`src/rtl/pe_mac_pipe.sv`:
```
// pe_mac_pipe: parametrised multiply / multiply-add / PE / accumulate pipeline.
//
// Modes (per transaction): 0=MUL a*b, 1=MULADD a*b+U, 2=PE a*b+m*q+U+L,
// 3=ACC acc+a*b+m*q, with U=(su<<SU_SH) and L=(sl<<SL_SH) truncated to SW bits.
// Results are truncated modulo 2^SW.
//
// Pipeline split by LAT:
//   LAT=1 : output register only
//   LAT=2 : operand regs -> output
//   LAT=3 : operand regs -> product regs -> output
//   LAT=4 : operand regs -> product regs -> partial-sum regs -> output
// The accumulator term is added in front of the output register so that
// back-to-back ACC transactions chain without any hazard stall.
//
// Optional feature: define PE_MAC_OVF_FLAG_EN to add out_ovf, a registered
// flag set when the full-precision sum of the emerging result is >= 2^SW.

module pe_mac_pipe #(
  parameter int unsigned AW    = 17,
  parameter int unsigned BW    = 17,
  parameter int unsigned SW    = 48,
  parameter int unsigned LAT   = 3,
  parameter int unsigned SU_SH = 17,
  parameter int unsigned SL_SH = 0
) (
  input  logic          clk,
  input  logic          rst_n,
  input  logic          en,
  input  logic          in_valid,
  input  logic [1:0]    in_mode,
  input  logic [AW-1:0] in_a,
  input  logic [BW-1:0] in_b,
  input  logic [AW-1:0] in_m,
  input  logic [BW-1:0] in_q,
  input  logic [SW-1:0] in_sl,
  input  logic [SW-1:0] in_su,
  output logic          out_valid,
  output logic [1:0]    out_mode,
`ifdef PE_MAC_OVF_FLAG_EN
  output logic          out_ovf,
`endif
  output logic [SW-1:0] out_s
);

  localparam logic [1:0] MODE_MUL    = 2'd0;
  localparam logic [1:0] MODE_MULADD = 2'd1;
  localparam logic [1:0] MODE_PE     = 2'd2;
  localparam logic [1:0] MODE_ACC    = 2'd3;

  // Internal sum width: two guard bits above the widest term keep the
  // full-precision sum exact when the overflow flag is needed.
`ifdef PE_MAC_OVF_FLAG_EN
  localparam int unsigned PW = AW + BW;
  localparam int unsigned FW = ((SW > PW) ? SW : PW) + 2;
`else
  localparam int unsigned FW = SW;
`endif

  if ((LAT < 1) || (LAT > 4)) begin : g_lat_check
    $error("pe_mac_pipe: LAT must be in the range 1..4");
  end

  // ---------------------------------------------------------------------
  // Stage 0: operand selection. Unused operands are forced to zero so the
  // result never depends on them.
  // ---------------------------------------------------------------------
  logic [SW-1:0] w_su_sh;
  logic [SW-1:0] w_sl_sh;
  logic [AW-1:0] w_s0_m;
  logic [BW-1:0] w_s0_q;
  logic [SW-1:0] w_s0_u;
  logic [SW-1:0] w_s0_l;

  assign w_su_sh = in_su << SU_SH;
  assign w_sl_sh = in_sl << SL_SH;

  // Gate the per-mode terms at the pipeline entry.
  always_comb begin
    w_s0_m = '0;
    w_s0_q = '0;
    w_s0_u = '0;
    w_s0_l = '0;
    unique case (in_mode)
      MODE_MUL: begin
      end
      MODE_MULADD: begin
        w_s0_u = w_su_sh;
      end
      MODE_PE: begin
        w_s0_m = in_m;
        w_s0_q = in_q;
        w_s0_u = w_su_sh;
        w_s0_l = w_sl_sh;
      end
      MODE_ACC: begin
        w_s0_m = in_m;
        w_s0_q = in_q;
      end
      default: begin
      end
    endcase
  end

  // ---------------------------------------------------------------------
  // Stage 1: operand registers (LAT >= 2).
  // ---------------------------------------------------------------------
  logic          w_s1_valid;
  logic [1:0]    w_s1_mode;
  logic [AW-1:0] w_s1_a;
  logic [BW-1:0] w_s1_b;
  logic [AW-1:0] w_s1_m;
  logic [BW-1:0] w_s1_q;
  logic [SW-1:0] w_s1_u;
  logic [SW-1:0] w_s1_l;

  if (LAT >= 2) begin : g_op_reg
    logic          r_valid;
    logic [1:0]    r_mode;
    logic [AW-1:0] r_a;
    logic [BW-1:0] r_b;
    logic [AW-1:0] r_m;
    logic [BW-1:0] r_q;
    logic [SW-1:0] r_u;
    logic [SW-1:0] r_l;

    // Operand-stage valid: cleared by reset, advances only when enabled.
    always_ff @(posedge clk) begin
      if (!rst_n) begin
        r_valid <= 1'b0;
      end else if (en) begin
        r_valid <= in_valid;
      end
    end

    // Operand data: no reset, so these map onto the DSP input registers.
    always_ff @(posedge clk) begin
      if (en) begin
        r_mode <= in_mode;
        r_a    <= in_a;
        r_b    <= in_b;
        r_m    <= w_s0_m;
        r_q    <= w_s0_q;
        r_u    <= w_s0_u;
        r_l    <= w_s0_l;
      end
    end

    assign w_s1_valid = r_valid;
    assign w_s1_mode  = r_mode;
    assign w_s1_a     = r_a;
    assign w_s1_b     = r_b;
    assign w_s1_m     = r_m;
    assign w_s1_q     = r_q;
    assign w_s1_u     = r_u;
    assign w_s1_l     = r_l;
  end else begin : g_op_bypass
    assign w_s1_valid = in_valid;
    assign w_s1_mode  = in_mode;
    assign w_s1_a     = in_a;
    assign w_s1_b     = in_b;
    assign w_s1_m     = w_s0_m;
    assign w_s1_q     = w_s0_q;
    assign w_s1_u     = w_s0_u;
    assign w_s1_l     = w_s0_l;
  end

  // ---------------------------------------------------------------------
  // Products.
  // ---------------------------------------------------------------------
  logic [FW-1:0] w_p1;
  logic [FW-1:0] w_p2;

  assign w_p1 = FW'(w_s1_a) * FW'(w_s1_b);
  assign w_p2 = FW'(w_s1_m) * FW'(w_s1_q);

  // ---------------------------------------------------------------------
  // Stage 2: product registers (LAT >= 3).
  // ---------------------------------------------------------------------
  logic          w_s2_valid;
  logic [1:0]    w_s2_mode;
  logic [FW-1:0] w_s2_p1;
  logic [FW-1:0] w_s2_p2;
  logic [SW-1:0] w_s2_u;
  logic [SW-1:0] w_s2_l;

  if (LAT >= 3) begin : g_prod_reg
    logic          r_valid;
    logic [1:0]    r_mode;
    logic [FW-1:0] r_p1;
    logic [FW-1:0] r_p2;
    logic [SW-1:0] r_u;
    logic [SW-1:0] r_l;

    // Product-stage valid: cleared by reset, advances only when enabled.
    always_ff @(posedge clk) begin
      if (!rst_n) begin
        r_valid <= 1'b0;
      end else if (en) begin
        r_valid <= w_s1_valid;
      end
    end

    // Product data registers (DSP M registers) and aligned addends.
    always_ff @(posedge clk) begin
      if (en) begin
        r_mode <= w_s1_mode;
        r_p1   <= w_p1;
        r_p2   <= w_p2;
        r_u    <= w_s1_u;
        r_l    <= w_s1_l;
      end
    end

    assign w_s2_valid = r_valid;
    assign w_s2_mode  = r_mode;
    assign w_s2_p1    = r_p1;
    assign w_s2_p2    = r_p2;
    assign w_s2_u     = r_u;
    assign w_s2_l     = r_l;
  end else begin : g_prod_bypass
    assign w_s2_valid = w_s1_valid;
    assign w_s2_mode  = w_s1_mode;
    assign w_s2_p1    = w_p1;
    assign w_s2_p2    = w_p2;
    assign w_s2_u     = w_s1_u;
    assign w_s2_l     = w_s1_l;
  end

  // ---------------------------------------------------------------------
  // Partial sum: second product folded into the post-adder with U and L.
  // ---------------------------------------------------------------------
  logic [FW-1:0] w_base;

  assign w_base = w_s2_p1 + w_s2_p2 + FW'(w_s2_u) + FW'(w_s2_l);

  // ---------------------------------------------------------------------
  // Stage 3: partial-sum register (LAT == 4).
  // ---------------------------------------------------------------------
  logic          w_s3_valid;
  logic [1:0]    w_s3_mode;
  logic [FW-1:0] w_s3_base;

  if (LAT >= 4) begin : g_sum_reg
    logic          r_valid;
    logic [1:0]    r_mode;
    logic [FW-1:0] r_base;

    // Partial-sum valid: cleared by reset, advances only when enabled.
    always_ff @(posedge clk) begin
      if (!rst_n) begin
        r_valid <= 1'b0;
      end else if (en) begin
        r_valid <= w_s2_valid;
      end
    end

    // Partial-sum data register.
    always_ff @(posedge clk) begin
      if (en) begin
        r_mode <= w_s2_mode;
        r_base <= w_base;
      end
    end

    assign w_s3_valid = r_valid;
    assign w_s3_mode  = r_mode;
    assign w_s3_base  = r_base;
  end else begin : g_sum_bypass
    assign w_s3_valid = w_s2_valid;
    assign w_s3_mode  = w_s2_mode;
    assign w_s3_base  = w_base;
  end

  // ---------------------------------------------------------------------
  // Final stage: accumulator term resolved here, immediately before the
  // output register, so ACC always sees the previous emerging result.
  // ---------------------------------------------------------------------
  logic [SW-1:0] r_acc;
  logic [FW-1:0] w_acc_term;
  logic [FW-1:0] w_sum;
  logic [SW-1:0] w_s_next;

  assign w_acc_term = (w_s3_mode == MODE_ACC) ? FW'(r_acc) : '0;
  assign w_sum      = w_s3_base + w_acc_term;
  assign w_s_next   = w_sum[SW-1:0];

  logic          r_out_valid;
  logic [1:0]    r_out_mode;
  logic [SW-1:0] r_out_s;

  // Output registers: valid follows the pipe; data loads only on a valid result.
  always_ff @(posedge clk) begin
    if (!rst_n) begin
      r_out_valid <= 1'b0;
      r_out_mode  <= 2'd0;
      r_out_s     <= '0;
    end else if (en) begin
      r_out_valid <= w_s3_valid;
      if (w_s3_valid) begin
        r_out_mode <= w_s3_mode;
        r_out_s    <= w_s_next;
      end
    end
  end

  // Accumulator tracks every emerging result regardless of its mode.
  always_ff @(posedge clk) begin
    if (!rst_n) begin
      r_acc <= '0;
    end else if (en && w_s3_valid) begin
      r_acc <= w_s_next;
    end
  end

  assign out_valid = r_out_valid;
  assign out_mode  = r_out_mode;
  assign out_s     = r_out_s;

`ifdef PE_MAC_OVF_FLAG_EN
  logic w_ovf_next;
  logic r_out_ovf;

  assign w_ovf_next = |w_sum[FW-1:SW];

  // Overflow flag, aligned with out_s and held the same way.
  always_ff @(posedge clk) begin
    if (!rst_n) begin
      r_out_ovf <= 1'b0;
    end else if (en && w_s3_valid) begin
      r_out_ovf <= w_ovf_next;
    end
  end

  assign out_ovf = r_out_ovf;
`endif

endmodule

```
`config.mk`:
```
export PLATFORM = ihp-sg13g2
export DESIGN_NAME = pe_mac_pipe
export DESIGN_NICKNAME = d
export VERILOG_FILES = /design/src/rtl/pe_mac_pipe.sv
export SDC_FILE = /design/constraint.sdc
export NUM_CORES = 2
export LEC_CHECK = 0
export ABC_AREA = 0
export BUFFER_PORTS_ARGS = -buffer_cell sg13g2_buf_1
export CAP_MARGIN = 20
export CELL_PAD_IN_SITES_DETAIL_PLACEMENT = 1
export CELL_PAD_IN_SITES_GLOBAL_PLACEMENT = 1
export CORE_MARGIN = 22
export CORE_UTILIZATION = 41
export CTS_CLUSTER_SIZE = 5
export DETAILED_ROUTE_END_ITERATION = 8
export PLACE_DENSITY = 0.78
export SYNTH_ARGS = -nofsm -noshare
export SYNTH_HDL_FRONTEND = slang
export SYNTH_SLANG_ARGS = --single-unit
```
`constraint.sdc`:
```
create_clock -name clk -period 11.1 [get_ports clk]
set_input_delay 1.11 -clock clk [delete_from_list [all_inputs] [get_ports clk]]
set_output_delay 1.11 -clock clk [all_outputs]
set_load 0.1 [all_outputs]
```
==> results.txt <==
----------------------------------------------------
[Timing]
  Final number of hold-violating endpoints ... 0
  Worst Skew ... approximately 22 ps
  Final hold slack ... about 300 ps
  Post-route fraction of the period consumed by the critical path ... around 47%
  Final setup violation count ... 0
  Transition time of the tightest slew-check pin ... ~550 ps
  Aggregate negative setup slack ... 0 ps
  Unrepaired setup endpoints after global routing ... no
  Max-fanout violation count ... 1
  Top achievable clock speed ... about 0.19 GHz
  Pins over their slew limit ... 0
  Final critical path time including I/O delays and setup ... ~5200 ps
  Slew HR ... between 70 and 80%

[Yosys]
  Simple-Gate Fraction of Synth Area ... between 20% and 30%
  Number of warnings reported in the yosys synthesis log ... 1
  Share of synthesized area occupied by flip-flops and latches ... a little over 20%
  Syn Area/Cell ... 12.2 um^2
  Cell count after synthesis ... 6960
  Post-Synthesis Cell Area ... 84700 um^2
  Largest family of logic cells by synthesized area ... simple AND/OR/NAND/NOR gates
  Xor and xnor area share after synthesis ... roughly 23%
  Post-synth cell types ... slightly above 40
  Register bit count reported by yosys ... ~350
  Post-synthesis compound-gate area fraction ... 17.4%
  Multiplexer fraction of the synthesized cell area ... under 10%

[Setup path]
  CP required ... 11320 ps
  Crit path top cell by count ... o21ai_1
  Slowest-stage cell, CP ... a221oi_1
  Setup crit end kind ... flip-flop
  Type of the worst setup path ... reg2reg
  Buf/Inv on CP ... 4
  Worst path max stage delay ... between 400 and 500 ps
  Worst Path Arrival ... ~5400 ps
  Worst Path Max Fanout ... 8
  Crit start category ... flip-flop
  Category of cells accounting for the largest share of critical-path delay ... compound AO/OA/AOI/OAI gates

[Clock tree]
  Setup bufs post-CTS ... 0
  Total CTS buffers ... 88
  CTS-repair resized insts ... 0
  Number of hold buffers added after cts ... 0
  Clock sink count ... approximately 350
  Clock transition at the register clock pins on the worst setup and hold paths after CTS ... around 20 ps
  Cell at the root of the clock tree ... buf_16
  Worst-case clock buffer depth ... 3
  H-tree depth ... 4
  Worst-skew pair later-pin latency ... 350 ps
  CTS tree ... done

[Pwr]
  Seq pwr share ... between 20% and 30%
  Cell internal power dissipation ... 0.00595 W
  Clock network fraction of total power ... between 10% and 20%
  Total power per unit cell area ... approximately 120 nW/um^2
  Net switching power ... between 0.004 and 0.005 W
  Static leakage ... about 7000 nW
  Comb pwr share ... ~62%
  Net switching share of the total power ... 43.2%
  Maximum vdd ir drop ... approximately 0.028 V

[Detailed routing]
  Count of vias placed by the detailed router ... roughly 44000
  Drt first-iter violations ... ~2100
  Antenna-violating nets left ... 0
  Drt drc ... 0
  Average wire per cell in the routed design ... approximately 26 um
  Iteration count of the initial detailed-routing pass ... 4
  Routed wire length ... roughly 190000 um
  Mean number of vias per cell ... slightly above 6

[Final layout]
  Most common cell after layout, fill and taps aside ... nand2_1
  Area growth, synth to finish ... 4.78%
  Diode count ... 0
  # nets final ... 7422
  Share of layout cells above drive strength 1 ... roughly 1.8%
  Commonest non-fill, non-tap cells in the layout ... 1048 x nand2_1, 974 x xnor2_1, 588 x o21ai_1

[Placement]
  Port bufs ... roughly 200
  Estimated wirelength of the detail-placed design ... around 160000 um
  Final GP Congestion ... ~0.51

[Run status]
  Outcome ... finished with violations
  Failing checks ... fanout limit

[Job]
  Max-cap check violation count ... 0

[Floorplan]
  Starting Density ... 41.1%
  Core region area ... approximately 210000 um^2
  Overall die area ... approximately 250000 um^2
  Die boundary height ... between 400 and 500 um
  I/O pins ... about 220
  Number of tap cells added at floorplan ... 0
  Total number of placement rows ... 120
  Chip Width ... between 400 and 500 um

[Global route]
  Metal4 demand-to-capacity share in global routing ... less than 1%
  Via count of the first global-routing pass ... between 40000 and 50000
  Global route total overflow ... 0
  Busiest layer in global routing ... Metal2
  Maximum number of pins on one net before global-route repair ... 17
  Antenna violations before repair ... 0
  First-pass GRT wire length ... between 300000 and 400000 um
  GRT Metal2 Usage ... 24.6%
  Fraction of Metal3 tracks used by global routing ... 15.0%
  Total routing resource utilization after global routing ... 9.73%

[Min path]
  Worst hold path class ... reg2reg

----------------------------------------------------
==> Yosys cell counts (all sizes together) <==
library cell	number	share of area (%)
nand2	1061	9.1
xnor2	974	17
buf	712	8.3
o21ai	588	6.3
nor2	536	4.6
a21oi	467	5.0
dfrbpq	351	20
xor2	345	5.9
inv	276	1.8
a22oi	254	3.3
and2	207	2.2
mux2	187	4.0
or2	171	1.8
nand2b	133	1.4
nor2b	120	1.3
a21o	112	1.7
nand3	112	1.2
nand4	94	1.2
a221oi	70	1.2
nor3	59	0.66
nand3b	34	0.51
and3	30	0.45
nor4	26	0.40
or3	18	0.27
and4	11	0.19
or4	11	0.19
tiehi	1	0.0086
==> layout make-up <==
class	count	area, um^2
flip-flops and latches	351	17200
inverters	276	1500
multi-input cells	5620	59000
repair buffers	564	4090
clock inverters	1	5.44
tie cells	351	2550
fillers	15533	117000
clock buffers	98	4420
==> routing by layer <==
metal	part of all wire [%]	routed length (um)
Metal3	42	80600
Metal5	0.0026	5
Metal2	55	106000
Metal4	2.8	5440
==> kinds of logic (layout without fill, tap and decap cells) <==
| kind of cell | Yosys count | after routing |
|---|---|---|
| AND/OR/NAND/NOR | 2623 | 2623 |
| AO/OA/AOI/OAI | 1491 | 1491 |
| XOR/XNOR | 1319 | 1319 |
| buffers and inverters | 988 | 939 |
| flip-flops | 351 | 351 |
| multiplexers | 187 | 187 |
| other | 1 | 351 |
==> power by group through the flow <==
stage	Sequential, W	Combinational (W)	Clock (W)
2_1_floorplan	0.00210	0.00545	0
3_3_place_gp	0.00218	0.00621	0
3_5_place_dp	0.00219	0.00649	0
4_1_cts	0.00218	0.00653	0.00182
5_1_grt	0.00220	0.00725	0.00188
6_report	0.00217	0.00651	0.00181
==> worst register-to-register path: cells and delay by family (launching register included) <==
kind                      cells  stage delay [ps]
xor gates and xnor gates      3              630
AOI/OAI and AO/OA            11             1720
DFF                           1              290
buffers and inverters         4              750
and+or+nand+nor              10             1600
muxes                         1              120
==> final timing paths <==
check / startpoint / to / slack (ps) / cells past startpoint
max: g_op_reg.r_a[1] / g_prod_reg.r_p1[32] / 5890 / 29
min: g_op_reg.r_l[45] / g_prod_reg.r_l[45] / 300 / 2
max reg2reg: g_op_reg.r_a[1] / g_prod_reg.r_p1[32] / 5890 / 29
min reg2reg: g_op_reg.r_l[45] / g_prod_reg.r_l[45] / 300 / 2
==> stage by stage <==
step	instances	instance area (um^2)	power, W	setup slack, ps	util, %
after global routing	7261	88800	0.0113	5530	43.1
after CTS	7261	88800	0.0105	5950	43.1
after detailed placement	7162	84300	0.00867	5990	40.9
after global placement	7162	84300	0.00839	6130	40.9
after floorplan	7310	87300	0.00755	7210	-
final	7261	88800	0.0105	5890	43.1
==> sequential cells by signal, indices dropped and copies added (netlist names) <==
name and count:
g_prod_reg.r_u 31, g_op_reg.r_b 17, g_op_reg.r_q 17, g_op_reg.r_valid 1, g_op_reg.r_mode 2, g_op_reg.r_u 31, out_valid 1, out_s 48
out_mode 2, g_prod_reg.r_p2 34, g_op_reg.r_a 17, g_prod_reg.r_p1 34, g_prod_reg.r_valid 1, g_prod_reg.r_l 48, g_prod_reg.r_mode 2, g_op_reg.r_l 48
g_op_reg.r_m 17
(Power assumes the default switching activity.)
